## src/rtl/softmax_pkg.sv

```systemverilog
// Shared types and helpers for the softmax denominator accumulator.
package softmax_pkg;

   typedef enum logic [1:0] {IDLE, ACCUM, DONE} state_e;

   function automatic int clog2(input int v);
      int r;
      r = 0;
      for (int i = 0; i < 31; i++) begin
         if ((1 << i) < v) r = i + 1;
      end
      return r;
   endfunction

   function automatic int popcount(input logic [31:0] v);
      int n;
      n = 0;
      for (int i = 0; i < 32; i++) begin
         if (v[i]) n++;
      end
      return n;
   endfunction

   localparam int DEF_DATA_W  = 16;
   localparam int DEF_LANES   = 4;
   localparam int DEF_GUARD_W = 4;
   localparam int SUM_W       = DEF_DATA_W + DEF_GUARD_W;
   localparam int CNT_W       = DEF_GUARD_W + 1;
   localparam int TREE_W      = DEF_DATA_W + clog2(DEF_LANES);

endpackage

```

## src/rtl/softmax_lane_adder_tree.sv

```systemverilog
// Combinational sum of the kept lanes of one input beat.
module softmax_lane_adder_tree
   import softmax_pkg::*;
#(
   parameter int DATA_W = 16,
   parameter int LANES  = 4,
   parameter int TREE_W = DATA_W + clog2(LANES)
) (
   input  logic [LANES*DATA_W-1:0] data_i,
   input  logic [LANES-1:0]        keep_i,
   output logic [TREE_W-1:0]       sum_o
);

   always_comb begin
      sum_o = '0;
      for (int k = 0; k < LANES; k++) begin
         if (keep_i[k]) sum_o = sum_o + TREE_W'(data_i[k*DATA_W +: DATA_W]);
      end
   end

endmodule

```

## src/rtl/softmax_sum_accumulator.sv

```systemverilog
// Framed, saturating accumulator of exp values feeding the softmax divider.
module softmax_sum_accumulator
   import softmax_pkg::*;
#(
   parameter int DATA_W  = 16,
   parameter int LANES   = 4,
   parameter int GUARD_W = 4,
   parameter int SHIFT   = 4,
   parameter int OUT_W   = 16
) (
   input  logic                    clock_i,
   input  logic                    reset_i,
   input  logic [LANES*DATA_W-1:0] in_data_i,
   input  logic [LANES-1:0]        in_keep_i,
   input  logic                    in_valid_i,
   input  logic                    in_last_i,
   output logic                    in_ready_o,
   input  logic                    clear_i,
   output logic [OUT_W-1:0]        sum_data_o,
   output logic [GUARD_W:0]        sum_count_o,
   output logic                    sum_ovf_o,
   output logic                    sum_valid_o,
   input  logic                    sum_ready_i
);

   localparam int ACC_W   = DATA_W + GUARD_W;
   localparam int CNTW    = GUARD_W + 1;
   localparam int TRW     = DATA_W + clog2(LANES);
   localparam int CNT_MAX = (1 << CNTW) - 1;

   state_e              state_q, state_d;
   logic [ACC_W-1:0]    acc_q, acc_d;
   logic [CNTW-1:0]     cnt_q, cnt_d;
   logic                ovf_q, ovf_d;
   logic                in_ready_q;
   logic [TRW-1:0]      tree;
   logic [ACC_W:0]      acc_sum;
   logic [CNTW-1:0]     cnt_inc;
   int                  cnt_sum;
   logic                accept;
   logic [ACC_W+OUT_W-1:0] shifted;
   logic                hi_bits;

   softmax_lane_adder_tree #(
      .DATA_W (DATA_W),
      .LANES  (LANES),
      .TREE_W (TRW)
   ) u_tree (
      .data_i (in_data_i),
      .keep_i (in_keep_i),
      .sum_o  (tree)
   );

   assign accept  = in_valid_i & in_ready_q;
   assign acc_sum = {1'b0, acc_q} + (ACC_W+1)'(tree);

   always_comb begin
      cnt_sum = int'(cnt_q) + popcount(32'(in_keep_i));
      cnt_inc = (cnt_sum > CNT_MAX) ? CNTW'(CNT_MAX) : CNTW'(cnt_sum);
   end

   always_comb begin
      state_d = state_q;
      acc_d   = acc_q;
      cnt_d   = cnt_q;
      ovf_d   = ovf_q;
      if (clear_i) begin
         state_d = IDLE;
         acc_d   = '0;
         cnt_d   = '0;
         ovf_d   = 1'b0;
      end else begin
         case (state_q)
            IDLE, ACCUM: begin
               if (accept) begin
                  // carry out of the widened add means the sum no longer fits
                  acc_d   = acc_sum[ACC_W] ? '1 : acc_sum[ACC_W-1:0];
                  ovf_d   = ovf_q | acc_sum[ACC_W];
                  cnt_d   = cnt_inc;
                  state_d = in_last_i ? DONE : ACCUM;
               end
            end
            DONE: begin
               if (sum_ready_i) begin
                  state_d = IDLE;
                  acc_d   = '0;
                  cnt_d   = '0;
                  ovf_d   = 1'b0;
               end
            end
            default: state_d = IDLE;
         endcase
      end
   end

   always_ff @(posedge clock_i or posedge reset_i) begin
      if (reset_i) begin
         state_q    <= IDLE;
         acc_q      <= '0;
         cnt_q      <= '0;
         ovf_q      <= 1'b0;
         in_ready_q <= 1'b1;
      end else begin
         state_q    <= state_d;
         acc_q      <= acc_d;
         cnt_q      <= cnt_d;
         ovf_q      <= ovf_d;
         in_ready_q <= (state_d != DONE);
      end
   end

   // accumulator stays frozen in DONE, so the result is held until taken
   assign shifted     = {{OUT_W{1'b0}}, acc_q} >> SHIFT;
   assign hi_bits     = |(shifted >> OUT_W);
   assign sum_data_o  = hi_bits ? '1 : shifted[OUT_W-1:0];
   assign sum_ovf_o   = ovf_q | hi_bits;
   assign sum_count_o = cnt_q;
   assign sum_valid_o = (state_q == DONE);
   assign in_ready_o  = in_ready_q;

endmodule
```

## config.mk

```make
export PLATFORM = asap7
export DESIGN_NAME = softmax_sum_accumulator
export DESIGN_NICKNAME = d
export VERILOG_FILES = /design/src/rtl/softmax_pkg.sv /design/src/rtl/softmax_lane_adder_tree.sv /design/src/rtl/softmax_sum_accumulator.sv
export SDC_FILE = /design/constraint.sdc
export NUM_CORES = 1
export LEC_CHECK = 0
export BUFFER_PORTS_ARGS = -buffer_cell BUFx4_ASAP7_75t_R
export CAP_MARGIN = 30
export CORE_MARGIN = 1
export CORE_UTILIZATION = 55
export CORNER = TC
export CTS_CLUSTER_SIZE = 30
export DETAILED_ROUTE_END_ITERATION = 10
export PLACE_DENSITY = 0.79
export SLEW_MARGIN = 20
export SYNTH_ARGS = -nofsm -noshare
export SYNTH_HDL_FRONTEND = slang
export SYNTH_SLANG_ARGS = --single-unit
```

## constraint.sdc

```tcl
# times in ps, capacitances in fF
create_clock -name clock_i -period 3040 [get_ports clock_i]
set_input_delay 608 -clock clock_i [delete_from_list [all_inputs] [get_ports clock_i]]
set_output_delay 608 -clock clock_i [all_outputs]
set_load 0.5 [all_outputs]
```

; Word-level counts from Yosys, hierarchy flattened
; Index checks and enable logic that the tools add are counted.
[classes]
magnitude_cmp = 1
n_bitwise = 2
muxes = 27
eq_ne = 5
addsub = 8
reduce_logical = 4
[op_table]
columns = op, n
row1 = $add 32x2->32 const B, 3
row2 = $mux 32, 3
row3 = $mux 20, 4
row4 = $mux 18, 3
row5 = $pmux 20 s2, 1
row6 = $add 18x16->18, 2
row7 = $add 6x32->32, 1
row8 = $gt 32x6->1 const B, 1
row9 = $add 20x18->21, 1
row10 = $mux 5, 4
row11 = $add 16x16->17, 1
row12 = $mux 16, 1
row13 = $pmux 5 s2, 1
row14 = $mux 2, 4
row15 = $mux 1, 4
row16 = $pmux 2 s2, 1
row17 = $ne 3x2->1 const B, 1
row18 = $ne 3x3->1 const B, 1
row19 = $reduce_and 3->1, 1
row20 = $reduce_bool 3->1, 1
row21 = $eq 2x1->1 const B, 1
row22 = $eq 2x2->1 const B, 1
row23 = $logic_not 2->1, 1
row24 = $ne 2x2->1 const B, 1
row25 = 4 further kinds, 4
[word_totals]
wordCells = 52
input_bits = 74
reg_bits = 29
out_inout_bits = 24

; Longest topological paths before layout
; Gate-level depths: netlist of the first run.
[depth]
ltp_word = 13
ltp_mapped = 41
ltp_nobuf = 35

; Cells and area by module
; A second synthesis of the first run with hierarchy kept.
[hier_totals]
cells_unflattened = 987
hier_area_um2 = 113.476
[by_module_without_submodules]
columns = module, instances, area_per_inst_um2, cells_per_inst, seq_area_each_um2
row1 = softmax_lane_adder_tree, 1, 72.156, 666, 0.000
row2 = softmax_sum_accumulator, 1, 41.320, 321, 10.993

; Worst setup path before layout of the first run
; Ideal clock, no wire load.
[synth_path]
kind = input-to-reg
from = in in_keep_i[0]
to = reg acc_q[19]
required_time_ps = 3011.4
setup_time_ps = 28.6
path_buffers = 7
cell_stages = 41
slack_ps = 1215.7
t_arrival_ps = 1795.6
cell_sequence = BUFx6f BUFx3 BUFx2 BUFx3 BUFx3 BUFx2 NAND2x1 FAx1 XOR2x2 AND2x2 XNOR2x2 FAx1 BUFx2 INVx1 FAx1 NAND2x1 OA21x2 FAx1 (+5 left out) INVx1 FAx1 AO21x1 AO32x1 NAND2x1 FAx1 INVx1 OR2x2 AO22x1 AND5x1 AO32x1 MAJx2 AOI221x1 OA211x2 OR2x2 MAJx2 OR4x1 OAI21x1
[synth_between]
elab_chain_cells = 12
[synth_rtl]
columns = element, line
row1 = from (decl), softmax_sum_accumulator.sv:14  ; input logic [LANES-1:0] in_keep_i,
row2 = $mux 16 *, softmax_lane_adder_tree.sv:17  ; if (keep_i[k]) sum_o = sum_o + TREE_W'(data_i[k*DATA_W +: DATA_W]);
row3 = $add 16x16->17, softmax_lane_adder_tree.sv:17
row4 = $mux 18 *, softmax_lane_adder_tree.sv:17
row5 = $add 18x16->18, softmax_lane_adder_tree.sv:17
row6 = $mux 18 *, softmax_lane_adder_tree.sv:17
row7 = $add 18x16->18, softmax_lane_adder_tree.sv:17
row8 = $mux 18 *, softmax_lane_adder_tree.sv:17
row9 = $add 20x18->21 *, softmax_sum_accumulator.sv:55  ; assign acc_sum = {1'b0, acc_q} + (ACC_W+1)'(tree);
row10 = $mux 20 *, softmax_sum_accumulator.sv:77  ; acc_d = acc_sum[ACC_W] ? '1 : acc_sum[ACC_W-1:0];
row11 = $mux 20 *, softmax_sum_accumulator.sv:75  ; if (accept) begin
row12 = $pmux 20 s2 *, softmax_sum_accumulator.sv:73  ; case (state_q)
row13 = $mux 20 *, softmax_sum_accumulator.sv:67  ; if (clear_i) begin
row14 = to (signal assigned), softmax_sum_accumulator.sv:99  ; acc_q <= '0;
row15 = to (signal assigned), softmax_sum_accumulator.sv:105  ; acc_q <= acc_d;
row16 = to (decl), softmax_sum_accumulator.sv:32  ; logic [ACC_W-1:0] acc_q, acc_d;
; Every way passes the cells marked *; elsewhere a longest branch is shown, timed or not. The select of a mux whose other input is x is not followed.
; A chain may end at the register's enable or synchronous reset.

; Worst setup path in the final report of the first run
; Ends and elaborated chain as after synthesis.

==> impl_metrics.csv, run 1 <==
group,metric,value,unit
sta,timing_hold_violations_final,0,
clock_tree,cts.path.max_buffers,2,
power,p_leak,0.106,µW
logic_synthesis,synth_top_area_share,8.52,%
floorplanning,die_h,17.3,µm
logic_synthesis,syn-cell-area,129,µm²
drt,drtIter0Drc,239,
logic_synthesis,synthXorXnorAreaFrac,8.45,%
logic_synthesis,synth_fa_ha_area_share,5.48,%
global_routing,grt_pass1_vias,9741,
logic_synthesis,synth-main-ff-cell,"DFFASRHQNx1",
sta,report.final.slew_viol_count,0,
floorplanning,core_area,231,µm²
clock_tree,h-tree-depth,2,
drt,viasPerCell,8.19,
drt,first_pass_iters,4,
setup_path,crit_buf_inv,7,
setup_path,path_class,"in2reg",
drt,vias,10600,
logic_synthesis,seq_area_frac_synth,8.52,%
setup_path,crit_slowest_cell,"FAx1",
floorplanning,rows,56,
sta,worst_pin_slew,204,ps
logic_synthesis,ys_ff_latch,29,
logic_synthesis,synth_area_leaders,"DFFASRHQNx1 8.5%, XNOR2x2 6.2%, AND2x2 5.8%, AO21x1 5.8%, NAND2x1 5.0%",
logic_synthesis,synth_area_leader_cell,"DFFASRHQNx1",
sta,finalCriticalPeriod,1811,ps
sta,rsz0062_at_grt,"false",
clock_tree,postCtsResizedCells,0,
clock_tree,clock_sinks,29,
logic_synthesis,synthTopCellsByCount,"87 x INVx1, 85 x AND2x2, 85 x AO21x1, 74 x NAND2x1, 63 x BUFx2",
drt,route.detailed.drc,0,
drt,drt_wl_total,2580,µm
finish,diodes,0,
clock_tree,cts_tree,"done",
power,ir_worst_vdd,0.569,mV
global_routing,grt_pass1_wl,4320,µm
logic_synthesis,ys_types,53,
logic_synthesis,yosys_warnings,1,
logic_synthesis,syn_avg_cell_area,0.114,µm²
clock_tree,clk_pin_slew,20,ps
drt,antenna_left,0,
global_routing,grtUsageTotal,10.2,%
logic_synthesis,synth_compound_area_share,35.0,%
power,power_density,950,nW/µm²
floorplanning,chipWidth,17.3,µm
logic_synthesis,yosysMostFrequentCell,"INVx1",
setup_path,cp_common_cell,"FAx1",
logic_synthesis,synth_simple_gate_area_share,34.0,%
finish,areaGrowthSynthToFinish,6.62,%
global_routing,grt_max_degree,73,
setup_path,crit_path_end_kind,"register",
sta,fmax,0.552,GHz
finish,finalNetCount,1277,
logic_synthesis,synth_comb_area_leader,"compound AO/OA/AOI/OAI gates",
clock_tree,clock_latency,54,ps
sta,setup_viol,0,
sta,slew_headroom,36.2,%
sta,clock_skew,3.15,ps
power,power,131,µW
clock_tree,cts_made_buffers,5,
sta,fin_setup_tns,0,ps
setup_path,critical_path_arrival,1845,ps
placement,gp_congestion,0.557,
sta,post-route-period-util,59.6,%
placement,placement.io_buffers,97,
clock_tree,cts_setup_buffers,0,
status,status,"complete, no violations",
min_path,min_path_type,"reg2reg",
global_routing,overflow,0,
finish,drive_above_1_share,38.9,%
setup_path,r2r_setup_slack,2257,ps
clock_tree,holdBufCountCts,0,
drt,wl_per_cell,1.99,µm
setup_path,crit_required,3074,ps
job,maxCapViolCount,0,
setup_path,cp_max_fo,72,
logic_synthesis,synthCells,1135,
setup_path,crit_family,"adder cells",
logic_synthesis,synthArstFlopShare,100,%
clock_tree,cts_root_buffer,"BUFx4",
setup_path,start_kind,"input pin",
setup_path,slowest_delay,92,ps
floorplanning,dieArea,300,µm²
floorplanning,start_util,55.9,%
placement,hpwl,2110,µm
floorplanning,ios,98,
-- per-stage QoR --
stage | utilization, % | instances | cell area, µm² | setup WS, ps | hold slack [ps]
2_1_floorplan | - | 1163 | 130 | 1216 | 54.8
3_3_place_gp | 59.1 | 1290 | 137 | 1209 | 56.8
3_5_place_dp | 59.1 | 1290 | 137 | 1184 | 56.7
4_1_cts | 59.4 | 1297 | 137 | 1244 | 56.4
5_1_grt | 59.6 | 1299 | 138 | 1184 | 57.9
6_report | 59.6 | 1299 | 138 | 1229 | 55.9
-- cells by family after synthesis --
| group | count (synthesis) |
|---|---|
| compound gates | 362 |
| xor+xnor | 68 |
| fa+ha+maj | 45 |
| buf+inv | 173 |
| flops | 29 |
| other cells | 1 |
| simple gates | 457 |
-- sequential cells by signal, summed over array words and instances, names as in the netlist --
name	cells
in_ready_o	1
acc_q	20
ovf_q	1
state_q	2
sum_count_o	5
-- layout make-up --
class | instances | area (µm²)
clock buffer | 6 | 0.714
fill | 1306 | 93.4
sequential | 29 | 11.0
clock inverter | 1 | 0.0729
multi-input combinational | 932 | 107
timing repair buffer | 99 | 10.2
inverter | 91 | 4.04
tap | 112 | 3.27
tie | 29 | 1.27
-- final timing paths --
kind                                start             end  cells after the start
setup / recovery             in_keep_i[0]       acc_q[19]                     36
setup reg to reg                 acc_q[0]       acc_q[19]                     25
min in group asynchronous         reset_i           ovf_q                      2
hold / removal             sum_count_o[2]  sum_count_o[2]                      1
max in group asynchronous         reset_i  sum_count_o[0]                      4
hold reg to reg            sum_count_o[2]  sum_count_o[2]                      1
-- worst register-to-register path: stages (launching register included) --
cell and delay, ps:
DFFASRHQNx1 75, INVx1 15, AND2x2 23, FAx1 22, FAx1 29, INVx1 18, FAx1 39, FAx1 39
INVx1 22, FAx1 33, AO21x1 30, AO32x1 35, NAND2x1 18, FAx1 30, INVx1 23, OR2x2 25
AO22x1 22, AND5x1 39, AO32x1 32, MAJx2 29, AOI221x1 19, OA211x2 37, OR2x2 27, MAJx2 29
OR4x1 42, OAI21x1 11
-- metal layers --
metal / share of wire, % / wire length, µm / track usage (%)
M2: 38 / 979 / 24.6
M3: 51 / 1310 / 21.6
M4: 9.2 / 237 / 1.80
M5: 2.1 / 53 / 1.52
M6: 0 / 0 / 0
M7: 0 / 0 / 0
-- placed cells by master, fill, tap and decap left out, types with 3 or more instances in the layout --
cell type    count
AND2x2          85
AND3x1          62
AND4x1          38
AND5x1          17
AO211x2         13
AO21x1          85
AO21x2           3
AO221x1         15
AO22x1           8
AO22x2           4
AO31x2          11
AO32x1          13
AOI211x1        15
AOI21x1         31
AOI221x1         6
AOI22x1          7
BUFx4          102
DFFASRHQNx1     29
FAx1            16
INVx1           87
INVx2            4
MAJx2           29
NAND2x1         74
NAND3x1         16
NOR2x1          26
NOR3x1           8
OA211x2         31
OA21x2          57
OA31x2           8
OA33x2           3
OAI21x1         43
OAI22x1          4
OR2x2           27
OR3x1           48
OR4x1           35
OR5x1           13
TIEHIx1         29
XNOR2x2         50
XOR2x2          18
-- where the power goes --
part	total [µW]	internal [µW]	switching [µW]	leakage, µW
logic	108	53.7	53.9	0.101
clock network	8.58	4.48	4.10	0.000981
registers	14.5	11.3	3.15	0.00437
Power figures use the tool's default switching activity.
==> run 2: changes to the inputs <==
- ABC_AREA: default -> 1
- PLACE_DENSITY: 0.79 -> 0.82
- clock period: 3040 -> 1660 ps (I/O delays scaled with it)
==> run 2 against run 1 <==
Area after synthesis down 7.7%. Utilization up 1.2 points. Routed wire length down 20%. Largest power group unchanged.
==> impl_metrics.csv, run 2 <==
group,metric,value,unit
clock_tree,postCtsResizedCells,0,
global_routing,grt_max_degree,39,
setup_path,start_kind,"input pin",
logic_synthesis,synth_area_leaders,"AOI21x1 15%, OAI21x1 12%, NAND2x1 9.3%, DFFASRHQNx1 9.2%, NOR2x1 7.6%",
logic_synthesis,seq_area_frac_synth,9.23,%
logic_synthesis,yosys_warnings,1,
setup_path,cp_max_fo,38,
clock_tree,cts_root_buffer,"BUFx4",
finish,largest_register_ffs,20,
floorplanning,rows,54,
global_routing,grt_pass1_wl,3600,µm
clock_tree,cts_made_buffers,5,
logic_synthesis,synthTopCellsByCount,"196 x INVx1, 150 x AOI21x1, 127 x NAND2x1, 127 x OAI21x1, 104 x NOR2x1",
logic_synthesis,syn_avg_cell_area,0.108,µm²
drt,viasPerCell,6.55,
job,maxCapViolCount,0,
global_routing,overflow,0,
power,power,208,µW
power,power_density,1600,nW/µm²
placement,hpwl,1870,µm
finish,areaGrowthSynthToFinish,9.35,%
drt,drt_wl_total,2060,µm
drt,vias,8544,
finish,final_util,60.8,%
sta,finalCriticalPeriod,1284,ps
sta,report.final.slew_viol_count,0,
finish,fillerInstances,1169,
logic_synthesis,synth_area_leader_cell,"AOI21x1",
setup_path,crit_required,1694,ps
drt,route.detailed.drc,0,
clock_tree,cts_tree,"done",
sta,timing_hold_violations_final,0,
placement,placement.io_buffers,97,
drt,route.m3.wl,1040,µm
floorplanning,ios,98,
setup_path,crit_family,"adder cells",
finish,multiInputGateArea,94.3,µm²
sta,worst_pin_slew,228,ps
sta,rsz0062_at_grt,"false",
logic_synthesis,syn-cell-area,119,µm²
clock_tree,clock_latency,54,ps
finish,top_register,"acc_q",
clock_tree,holdBufCountCts,0,
clock_tree,cts_setup_buffers,0,
finish,seqCellArea,11.0,µm²
drt,wl_m2,803,µm
setup_path,crit_slowest_cell,"FAx1",
floorplanning,die_h,16.7,µm
logic_synthesis,synth-main-ff-cell,"DFFASRHQNx1",
placement,placed_cell_area,129,µm²
setup_path,slowest_delay,76,ps
clock_tree,h-tree-depth,2,
finish,finalNetCount,1285,
setup_path,cp_common_cell,"FAx1",
global_routing,grtUsageTotal,9.27,%
min_path,min_path_type,"reg2reg",
floorplanning,start_util,55.6,%
sta,fin_setup_tns,0,ps
finish,drive_above_1_share,25.1,%
sta,post-route-period-util,77.4,%
power,ir_worst_vdd,0.688,mV
drt,drtIter0Drc,96,
finish,final_area,130,µm²
sta,setup_viol,0,
placement,gp_congestion,0.597,
drt,antenna_left,0,
sta,holdWs,58.2,ps
setup_path,critical_path_arrival,1318,ps
finish,diodes,0,
setup_path,crit_path_end_kind,"register",
floorplanning,core_area,214,µm²
sta,slew_headroom,28.7,%
drt,wl_per_cell,1.58,µm
power,p_leak,0.0945,µW
logic_synthesis,synthCells,1102,
clock_tree,cts.path.max_buffers,2,
floorplanning,dieArea,279,µm²
drt,first_pass_iters,4,
logic_synthesis,yosysMostFrequentCell,"INVx1",
logic_synthesis,ys_ff_latch,29,
logic_synthesis,ys_types,42,
setup_path,crit_buf_inv,6,
sta,fmax,0.779,GHz
floorplanning,chipWidth,16.7,µm
status,status,"complete, no violations",
clock_tree,clk_pin_slew,19,ps
drt,m4WireLength,136,µm
finish,final_common_cell,"INVx1",
global_routing,grt_pass1_vias,8274,
clock_tree,clock_sinks,29,
setup_path,path_class,"in2reg",
logic_synthesis,synthArstFlopShare,100,%
sta,clock_skew,3.27,ps
logic_synthesis,synth_top_area_share,14.7,%
finish,final_cell_mix,"196 x INVx1, 150 x AOI21x1, 127 x OAI21x1, 127 x NAND2x1, 104 x NOR2x1",
-- run 2: cell count changes in the layout (fill, tap and decap cells not counted), moves of 43 or more --
cell / change
OAI21x1: +84
INVx1: +109
AND2x2: -43
NOR2x1: +78
AND3x1: -45
AO21x1: -50
NAND2x1: +53
AOI21x1: +119
-- run 2: cell type report --
class | count | area share [%]
tie | 29 | 0.974
timing repair buffer | 99 | 7.74
inverter | 209 | 7.25
clock buffer | 8 | 0.761
sequential | 29 | 8.44
tap | 108 | 2.42
multi-input combinational | 822 | 72.4
-- run 2: worst paths after layout --
check | start | cells past startpoint | slack [ps] | end
setup reg to reg | acc_q[0] | 21 | 1067 | acc_q[15]
setup / recovery | in_keep_i[0] | 33 | 376 | acc_q[15]
hold / removal | acc_q[19] | 1 | 58 | acc_q[19]
min in group asynchronous | reset_i | 3 | 316 | state_q[0]
max in group asynchronous | reset_i | 3 | 1290 | in_ready_o
hold reg to reg | acc_q[19] | 1 | 58 | acc_q[19]
-- run 2: cells by family after synthesis --
family                     synth area share [%]
other                                    0.0367
DFF                                        9.23
and+or+nand+nor                            35.1
buffers and inverters                      11.5
AOI/OAI and AO/OA                          33.5
xor gates and xnor gates                   7.19
adders and majority gates                  3.40
-- run 2: report_power, final --
group / leakage [µW] / internal [µW] / switching, µW
logic: 0.0889 / 69.9 / 97.8
clock network: 0.00128 / 11.0 / 7.38
registers: 0.00438 / 19.0 / 3.03
total: 0.0945 / 99.9 / 108
-- run 2: metal layers --
layer	global-route usage [%]	part of all wire, %
M7	0	0
M6	0	0
M5	2.20	3.6
M4	1.24	6.6
M3	19.6	51
M2	21.7	39
-- run 2: metrics by stage --
step | worst slack [ps] | instances
floorplan | 432 | 1130
global placement | 337 | 1296
detailed placement | 318 | 1296
CTS | 377 | 1304
global route | 328 | 1304
finish | 376 | 1304
==> run 3: changes to the inputs <==
- clock period: 1660 -> 1078 ps (I/O delays scaled with it)
==> run 3 against run 2 <==
Final cell count grew 1.7%. Register-to-register slack worse by 570 ps. Clock skew rose by 0.051 ps. Non-clock buffer count increased by 22. Die area is the same. Utilization rose by 0.89 points. Worst setup slack lost 320 ps. Routed wire length up 1.8%. Total power is 53% higher. Clock power increased by 26%. Flip-flop and latch count stayed put. Final area rose by 1.5%. Critical path type unchanged. Largest cell class unchanged. Largest power group unchanged.
==> impl_metrics.csv, run 3 (synthesis gave the netlist of run 2 again) <==
group,metric,value,unit
finish,largest_register_ffs,20,
placement,hpwl,1910,µm
finish,final_area,132,µm²
clock_tree,clk_pin_slew,21,ps
min_path,hp-start,"ovf_q",
floorplanning,dieArea,279,µm²
sta,report.final.slew_viol_count,0,
clock_tree,cts_root_buffer,"BUFx4",
global_routing,grtUsageTotal,9.46,%
sta,slew_headroom,53.2,%
setup_path,start_kind,"input pin",
setup_path,path_class,"in2reg",
finish,areaGrowthSynthToFinish,11.0,%
drt,drt_wl_total,2100,µm
setup_path,crit_path_end_kind,"register",
finish,finalNetCount,1307,
sta,post-route-period-util,94.8,%
setup_path,critical_path_arrival,1058,ps
sta,finalCriticalPeriod,1022,ps
placement,placed_cell_area,131,µm²
finish,diodes,0,
global_routing,overflow,0,
clock_tree,clock_sinks,29,
finish,final_common_cell,"INVx1",
min_path,min_path_type,"reg2reg",
sta,fmax,0.978,GHz
clock_tree,holdBufCountCts,0,
status,status,"complete, no violations",
setup_path,crit_required,1114,ps
placement,gp_congestion,0.571,
clock_tree,cts_setup_buffers,0,
sta,worst_pin_slew,150,ps
drt,route.m3.wl,1090,µm
floorplanning,core_area,214,µm²
drt,vias,8698,
setup_path,cp_common_cell,"FAx1",
drt,drtIter0Drc,98,
drt,wl_per_cell,1.58,µm
sta,setup_viol,0,
drt,antenna_left,0,
finish,final_util,61.7,%
floorplanning,chipWidth,16.7,µm
finish,top_register,"acc_q",
drt,route.detailed.drc,0,
global_routing,grt_pass1_vias,8401,
clock_tree,h-tree-depth,2,
setup_path,cp-startpoint,"in_keep_i[0]",
power,p_leak,0.0977,µW
global_routing,grt_pass1_wl,3680,µm
floorplanning,ios,98,
drt,first_pass_iters,3,
sta,timing_hold_violations_final,0,
finish,final_cell_mix,"195 x INVx1, 150 x AOI21x1, 127 x OAI21x1, 127 x NAND2x1, 104 x NOR2x1",
setup_path,crit_slowest_cell,"FAx1",
drt,viasPerCell,6.56,
finish,seqCellArea,11.0,µm²
setup_path,slowest_delay,50,ps
power,ir_worst_vdd,1.05,mV
drt,wl_m2,777,µm
finish,multiInputGateArea,94.3,µm²
finish,fillerInstances,1162,
placement,placement.io_buffers,97,
floorplanning,start_util,55.6,%
clock_tree,clock_latency,56,ps
clock_tree,cts.path.max_buffers,2,
job,maxCapViolCount,0,
global_routing,grt_max_degree,32,
setup_path,timing.rr.start,"acc_q[0]",
floorplanning,die_h,16.7,µm
finish,drive_above_1_share,26.6,%
sta,clock_skew,3.32,ps
floorplanning,rows,54,
clock_tree,cts_made_buffers,5,
setup_path,cp_max_fo,4,
sta,rsz0062_at_grt,"false",
drt,m4WireLength,175,µm
clock_tree,postCtsResizedCells,0,
clock_tree,cts_tree,"done",
power,power_density,2410,nW/µm²
-- run 3: where the power goes --
part,switching (µW),internal (µW)
Clock,13.4,9.78
Sequential,4.48,29.2
Combinational,151,110
-- run 3: per-stage QoR --
step	hold slack [ps]	total power, µW	worst slack (ps)	std cells	TNS, ps
after floorplan	56.3	265	-18.7	1130	-41.6
after global placement	58.4	293	0.0409	1318	0
after detailed placement	59.0	297	-11.5	1318	-32.4
after CTS	58.4	320	52.1	1326	0
after global routing	59.8	334	14.7	1326	0
final	57.8	319	55.6	1326	0
-- run 3: path summary, 6_finish.rpt --
kind | to | slack, ps | depth (start not counted)
max in group asynchronous | in_ready_o | 829 | 3
max | acc_q[15] | 56 | 33
min | ovf_q | 58 | 1
min reg2reg | ovf_q | 58 | 1
max reg2reg | acc_q[15] | 498 | 21
min in group asynchronous | sum_count_o[3] | 200 | 3
-- run 3: per-layer routing --
metal	vias up	global-route usage, %	share of wire [%]
M7	-	0	0
M6	0	0	0
M5	0	1.88	2.6
M4	58	1.66	8.4
M1	3660	-	-
M3	382	20.4	52
M2	4598	21.6	37
-- run 3: cell type report --
type	count	share of cell area [%]
clock buffer	5	0.386
clock inverter	3	0.199
inverter	209	7.16
multi-input combinational	822	71.4
sequential	29	8.32
tap	108	2.38
tie	29	0.960
timing repair buffer	121	9.21
-- run 3: critical path: cells and delay by family --
family | cells | cell delay (ps)
AOI/OAI and AO/OA | 8 | 172
buffers and inverters | 6 | 120
adders and majority gates | 10 | 345
and+or+nand+nor | 8 | 159
xor gates and xnor gates | 1 | 41
